File: src/rtl/pmem_burst_sequencer_if.sv
// Line-request side and memory-burst side of the main-memory port.
// The sequencer takes the slave view; the arbiter/memory pair takes master.
interface pmem_burst_sequencer_if #(
    parameter int LINE_WIDTH = 256,
    parameter int BEAT_WIDTH = 64
);
    logic                  pmem_read_cla;
    logic                  pmem_write_cla;
    logic [31:0]           pmem_address_cla;
    logic [LINE_WIDTH-1:0] pmem_wdata_256_cla;
    logic                  pmem_resp_cla;
    logic [LINE_WIDTH-1:0] pmem_rdata_256_cla;
    logic                  burst_read;
    logic                  burst_write;
    logic [31:0]           burst_address;
    logic [BEAT_WIDTH-1:0] burst_wdata;
    logic [BEAT_WIDTH-1:0] burst_rdata;
    logic                  burst_resp;

    modport slave (
        input  pmem_read_cla,
        input  pmem_write_cla,
        input  pmem_address_cla,
        input  pmem_wdata_256_cla,
        output pmem_resp_cla,
        output pmem_rdata_256_cla,
        output burst_read,
        output burst_write,
        output burst_address,
        output burst_wdata,
        input  burst_rdata,
        input  burst_resp
    );

    modport master (
        output pmem_read_cla,
        output pmem_write_cla,
        output pmem_address_cla,
        output pmem_wdata_256_cla,
        input  pmem_resp_cla,
        input  pmem_rdata_256_cla,
        input  burst_read,
        input  burst_write,
        input  burst_address,
        input  burst_wdata,
        output burst_rdata,
        output burst_resp
    );
endinterface

File: src/rtl/pmem_burst_sequencer.sv
// Splits one cacheline read/write into a fixed burst of memory beats
// and returns a single-cycle line response when the burst completes.
module pmem_burst_sequencer #(
    parameter int LINE_WIDTH = 256,
    parameter int BEAT_WIDTH = 64
) (
    input  logic clk,
    input  logic rst,
    pmem_burst_sequencer_if.slave bus
);
    localparam int BEATS = LINE_WIDTH / BEAT_WIDTH;
    localparam int OFFSET_BITS = $clog2(LINE_WIDTH / 8);
    localparam int CNT_W = (BEATS > 1) ? $clog2(BEATS) : 1;
    localparam logic [CNT_W-1:0] LAST = CNT_W'(BEATS - 1);
    localparam logic [31:0] ALIGN_MASK = ~((32'd1 << OFFSET_BITS) - 32'd1);

    typedef enum logic [1:0] {IDLE, READ, WRITE, DONE} state_t;

    state_t                state;
    state_t                state_nxt;
    logic [CNT_W-1:0]      beat;
    logic [CNT_W-1:0]      beat_nxt;
    logic                  last_beat;
    logic [31:0]           addr_q;
    logic [LINE_WIDTH-1:0] wbuf_q;
    logic [LINE_WIDTH-1:0] rbuf_q;
    logic [LINE_WIDTH-1:0] rbuf_nxt;
    logic [LINE_WIDTH-1:0] rline_q;

    assign last_beat = bus.burst_resp && (beat == LAST);
    assign beat_nxt  = (beat == LAST) ? '0 : beat + 1'b1;

    always_ff @(posedge clk) begin
        if (rst) state <= IDLE;
        else     state <= state_nxt;
    end

    always_comb begin
        state_nxt = state;
        unique case (state)
            IDLE: begin
                if (bus.pmem_read_cla)       state_nxt = READ;
                else if (bus.pmem_write_cla) state_nxt = WRITE;
            end
            READ:    if (last_beat) state_nxt = DONE;
            WRITE:   if (last_beat) state_nxt = DONE;
            DONE:    state_nxt = IDLE;
            default: state_nxt = IDLE;
        endcase
    end

    always_comb begin
        rbuf_nxt = rbuf_q;
        rbuf_nxt[int'(beat)*BEAT_WIDTH +: BEAT_WIDTH] = bus.burst_rdata;
    end

    // Read line is published only on the final beat so the response
    // value stays stable across later writes and partial reads.
    always_ff @(posedge clk) begin
        if (rst) begin
            beat    <= '0;
            addr_q  <= '0;
            wbuf_q  <= '0;
            rbuf_q  <= '0;
            rline_q <= '0;
        end else begin
            unique case (state)
                IDLE: begin
                    if (bus.pmem_read_cla || bus.pmem_write_cla) begin
                        addr_q <= bus.pmem_address_cla & ALIGN_MASK;
                        beat   <= '0;
                        if (!bus.pmem_read_cla)
                            wbuf_q <= bus.pmem_wdata_256_cla;
                    end
                end
                READ: begin
                    if (bus.burst_resp) begin
                        rbuf_q <= rbuf_nxt;
                        beat   <= beat_nxt;
                        if (beat == LAST) rline_q <= rbuf_nxt;
                    end
                end
                WRITE: begin
                    if (bus.burst_resp) beat <= beat_nxt;
                end
                default: ;
            endcase
        end
    end

    always_comb begin
        bus.pmem_resp_cla      = (state == DONE);
        bus.pmem_rdata_256_cla = rline_q;
        bus.burst_read         = (state == READ);
        bus.burst_write        = (state == WRITE);
        bus.burst_address      = addr_q;
        bus.burst_wdata        = wbuf_q[int'(beat)*BEAT_WIDTH +: BEAT_WIDTH];
    end
endmodule

File: src/flat_wrapper.sv
// flat-port wrapper written by rule: the top's interface ports become plain ports
module pmem_burst_sequencer_flat 
#(
    parameter int LINE_WIDTH = 256,
    parameter int BEAT_WIDTH = 64
)
  (clk, rst, bus_pmem_read_cla, bus_pmem_write_cla, bus_pmem_address_cla, bus_pmem_wdata_256_cla, bus_pmem_resp_cla, bus_pmem_rdata_256_cla, bus_burst_read, bus_burst_write, bus_burst_address, bus_burst_wdata, bus_burst_rdata, bus_burst_resp);
  pmem_burst_sequencer_if #(.LINE_WIDTH(LINE_WIDTH), .BEAT_WIDTH(BEAT_WIDTH)) bus_i ();
  input  logic clk;
  input  logic rst;
  input wire logic [$bits(bus_i.pmem_read_cla)-1:0] bus_pmem_read_cla;
  input wire logic [$bits(bus_i.pmem_write_cla)-1:0] bus_pmem_write_cla;
  input wire logic [$bits(bus_i.pmem_address_cla)-1:0] bus_pmem_address_cla;
  input wire logic [$bits(bus_i.pmem_wdata_256_cla)-1:0] bus_pmem_wdata_256_cla;
  output wire logic [$bits(bus_i.pmem_resp_cla)-1:0] bus_pmem_resp_cla;
  output wire logic [$bits(bus_i.pmem_rdata_256_cla)-1:0] bus_pmem_rdata_256_cla;
  output wire logic [$bits(bus_i.burst_read)-1:0] bus_burst_read;
  output wire logic [$bits(bus_i.burst_write)-1:0] bus_burst_write;
  output wire logic [$bits(bus_i.burst_address)-1:0] bus_burst_address;
  output wire logic [$bits(bus_i.burst_wdata)-1:0] bus_burst_wdata;
  input wire logic [$bits(bus_i.burst_rdata)-1:0] bus_burst_rdata;
  input wire logic [$bits(bus_i.burst_resp)-1:0] bus_burst_resp;
  assign bus_i.pmem_read_cla = bus_pmem_read_cla;
  assign bus_i.pmem_write_cla = bus_pmem_write_cla;
  assign bus_i.pmem_address_cla = bus_pmem_address_cla;
  assign bus_i.pmem_wdata_256_cla = bus_pmem_wdata_256_cla;
  assign bus_pmem_resp_cla = bus_i.pmem_resp_cla;
  assign bus_pmem_rdata_256_cla = bus_i.pmem_rdata_256_cla;
  assign bus_burst_read = bus_i.burst_read;
  assign bus_burst_write = bus_i.burst_write;
  assign bus_burst_address = bus_i.burst_address;
  assign bus_burst_wdata = bus_i.burst_wdata;
  assign bus_i.burst_rdata = bus_burst_rdata;
  assign bus_i.burst_resp = bus_burst_resp;
  pmem_burst_sequencer #(.LINE_WIDTH(LINE_WIDTH), .BEAT_WIDTH(BEAT_WIDTH)) u_core (.clk(clk), .rst(rst), .bus(bus_i));
endmodule
File: config.mk
export PLATFORM = asap7
export DESIGN_NAME = pmem_burst_sequencer_flat
export DESIGN_NICKNAME = d
export VERILOG_FILES = /design/src/rtl/pmem_burst_sequencer_if.sv /design/src/rtl/pmem_burst_sequencer.sv /design/src/flat_wrapper.sv
export SDC_FILE = /design/constraint.sdc
export NUM_CORES = 2
export LEC_CHECK = 0
export BUFFER_PORTS_ARGS = -buffer_cell BUFx4_ASAP7_75t_R
export CELL_PAD_IN_SITES_DETAIL_PLACEMENT = 1
export CELL_PAD_IN_SITES_GLOBAL_PLACEMENT = 1
export CORE_MARGIN = 1.2
export CORE_UTILIZATION = 35
export CORNER = BC
export CTS_CLUSTER_SIZE = 28
export DETAILED_ROUTE_END_ITERATION = 7
export PLACE_DENSITY_LB_ADDON = 0.1
export SYNTH_ARGS = -nofsm -noshare
export SYNTH_HDL_FRONTEND = slang
export SYNTH_SLANG_ARGS = --single-unit
File: constraint.sdc
# times in ps, capacitances in fF
create_clock -name clk -period 290 [get_ports clk]
set_input_delay 29 -clock clk [delete_from_list [all_inputs] [get_ports clk]]
set_output_delay 29 -clock clk [all_outputs]
set_load 5 [all_outputs]
==> out/results.txt <==
Hold Path End -> u_core.bus.pmem_rdata_256_cla[225]$_SDFFE_PP0P_
maximum clock rate -> 3270 MHz
gr ovfl total -> 0
total CTS buffers -> 41
Port Buffers -> 701
Final Cycle Share -> 1.05
ANT nets after route -> 0
Static Leakage -> 416 nW
reg-to-reg startpoint -> u_core.state[0]$_SDFFE_PP0P_
final setup fails -> 43
FF-to-FF End -> u_core.wbuf_q[38]$_SDFFE_PP0P_
Max Transition Viols Final -> 0
FFs w/ async S/R, synth -> 0
CP Max Fanout -> 45
die width -> 38.1 um
M3 WL -> 6.11 mm
Clock Tree Root -> BUFx8
Critical-path top delay cell -> DFFHQNx3
# diodes -> 0
Slew @ Worst Pin -> 262 ps
M2 wire length -> 5.40 mm
worst path cell trace -> BUFx12f > BUFx16f > OR2x2 > OAI21x1 > AO21x1 > BUFx4
power per standard cell area -> 14400 mW/mm^2
Critical Path RT -> 261 ps
routability congestion estimate from global placement -> 0.558
WP data arrival -> 277 ps
worst hold path type -> input pin to flip-flop
Period minus WS final -> 306 ps
status -> finished with violations
Area after DPL -> 513 sq um
worst setup margin -> -15.8 ps
CP Capture Type -> output port
vias after detailed routing -> 35926
Hold Crit Depth -> 5
H-tree Lvls -> 2
site row count -> 131
area delta synth->final -> 37.7%
Clock transition at path regs -> 14 ps
Starting DRT DRC Count -> 592
Crit path largest cell delay -> 55 ps
CTS Sinks -> 735
failing checks -> negative setup slack
worst vdd ir -> 5610 uV
Die ar. -> 0.00145 sq mm
Syn Std Cell Area -> 447 sq um
io pins -> 712
worst hold start -> bus_burst_rdata[33]
Core Region -> 0.00126 sq mm
Initial Utilization -> 0.354
DRC viols -> 0
number of global-route vias before repair -> 33312
flop-to-flop setup slack -> 0.3 ps
top cells by area, synth -> DFFHQNx1, OA211x2, NAND2x1
sequential fraction of the synthesis area -> 0.479
largest net degree at the start of global routing -> 107
fraction of layout cells with a size suffix above 1 -> 0.532
clock latency on the worst-skew pair -> 79 ps
Synth Register Bits -> 735
dpl hpwl -> 8.53 mm
Slew headroom -> 0.182
final WL -> 13.4 mm
MaxCap Viol Count -> 0
Via-to-Cell Ratio -> 6.83
Detailed Routing Iterations Pass 1 -> 4
M4 routed WL -> 1.34 mm
synthesized area per cell -> 0.137 sq um
CTS tree -> built
top-area cell type share of the netlist area -> 0.479
Final Power -> 8.86 mW
leading area contributor after synthesis -> DFFHQNx1
first-pass GRT wire length -> 19.2 mm
Avg WL per Cell -> 2.56 um
final hold viol count -> 0
Yosys cell types -> 29
Clock Skews -> 9.62 ps
Synth Instances -> 3275
Startpoint Class -> flip-flop
CTS max path bufs -> 3
Post-layout nets -> 5260
Die Y -> 38.1 um
r2r worst-path depth -> 5
Design Area, Final -> 616 sq um
YS warnings -> 1
RSZ-0062 raised after global routing -> yes
gr usage total -> 0.105
Synth Flop Type -> DFFHQNx1
minimum hold slack -> 5.81 ps
post-layout util -> 0.488
Crit Path Class -> flip-flop to output port
==> worst max path at each step <==
stage / from / depth (start not counted) / to / slack (ps)
finish: u_core.beat[0]$_SDFFE_PP0P_ / 6 / bus_burst_wdata[1] / -16
global route: u_core.beat[0]$_SDFFE_PP0P_ / 6 / bus_burst_wdata[9] / -22
CTS: u_core.beat[0]$_SDFFE_PP0P_ / 6 / bus_burst_wdata[48] / -9
detailed placement: u_core.beat[0]$_SDFFE_PP0P_ / 5 / u_core.bus.pmem_rdata_256_cla[67]$_SDFFE_PP0P_ / 39
global placement: u_core.beat[0]$_SDFFE_PP0P_ / 5 / u_core.bus.pmem_rdata_256_cla[67]$_SDFFE_PP0P_ / 43
floorplan: u_core.beat[0]$_SDFFE_PP0P_ / 6 / bus_burst_wdata[22] / 99
==> synth_stat cells (2+ instances only) <==
cell type / instances
DFFHQNx1: 735
NAND2x1: 671
OA211x2: 541
INVx1: 353
AO21x1: 247
AOI21x1: 246
BUFx2: 188
OR2x2: 67
OAI21x1: 66
BUFx3: 59
BUFx6f: 27
BUFx4f: 15
AND2x2: 12
NOR2x1: 12
OA21x2: 11
BUFx12f: 6
OR4x1: 5
NAND3x1: 2
OR5x1: 2
==> stage by stage <==
step                      setup slack [ps]  std cells  TNS, ps
after floorplan                       99.1       3279        0
after global placement                43.0       4098        0
after detailed placement              38.6       4098        0
after CTS                            -9.48       5016     -302
after global routing                 -21.7       5261     -703
final                                -15.8       5261     -212
==> per-layer routing <==
layer | vias to the layer above | track usage
M5 | 6 | 0.0310
M3 | 1575 | 0.194
M1 | 14138 | -
M2 | 19757 | 0.241
M4 | 450 | 0.0502
M6 | 0 | 0
M7 | - | 0
==> cell usage in the layout (no fill, tap or decap), drive strengths merged, types with 66 or more instances in the layout <==
master  synthesis  layout
AO21          247     247
AOI21         246     246
BUF           296    1944
DFFHQN        735     735
INV           354     360
NAND2         671     671
OA211         541     541
OAI21          66      66
OR2            67      67
==> what timing repair did <==
action	in CTS	in global routing
resized for setup	43	90
cloned	5	6
hold buffers	837	233
setup buffers	3	6
endpoints found under the setup margin	64	82
hold endpoints to repair	545	135
pin swaps	24	23
==> kinds of logic (layout without fill, tap and decap cells) <==
logic type,Yosys count,in the layout,synth area share
other cells,1,5,0.0000978
buf+inv,650,2304,0.0934
simple gates,775,775,0.153
compound gates,1114,1114,0.274
flops,735,735,0.479
==> layout make-up <==
| cell class | instances | area, sq um |
|---|---|---|
| Sequential cell | 735 | 214 |
| Clock inverter | 6 | 0.656 |
| Inverter | 354 | 15.6 |
| Tap cell | 328 | 9.56 |
| Multi-Input combinational cell | 1889 | 193 |
| Tie cell | 5 | 0.219 |
| Clock buffer | 67 | 16.3 |
| Timing Repair Buffer | 1877 | 166 |
| Fill cell | 8465 | 647 |
==> flip-flops by register name, summed over array words and instances, names as in the netlist <==
register,cells
u_core.wbuf_q,256
u_core.beat,2
u_core.bus.burst_address,27
u_core.bus.pmem_rdata_256_cla,256
u_core.rbuf_q,192
u_core.state,2
==> critical path, delay by kind of cell (launching register included) <==
family	cells	cell delay, ps
compound gates	2	20
buf+inv	3	63
flops	1	55
simple gates	1	28
==> power by group <==
part | internal [mW] | leakage (nW) | switching, mW
Combinational | 0.952 | 279 | 0.739
Clock | 1.57 | 16.4 | 1.42
Sequential | 4.06 | 121 | 0.126
Total | 6.58 | 416 | 2.28
Note: power is estimated with default switching activity, not from simulation.
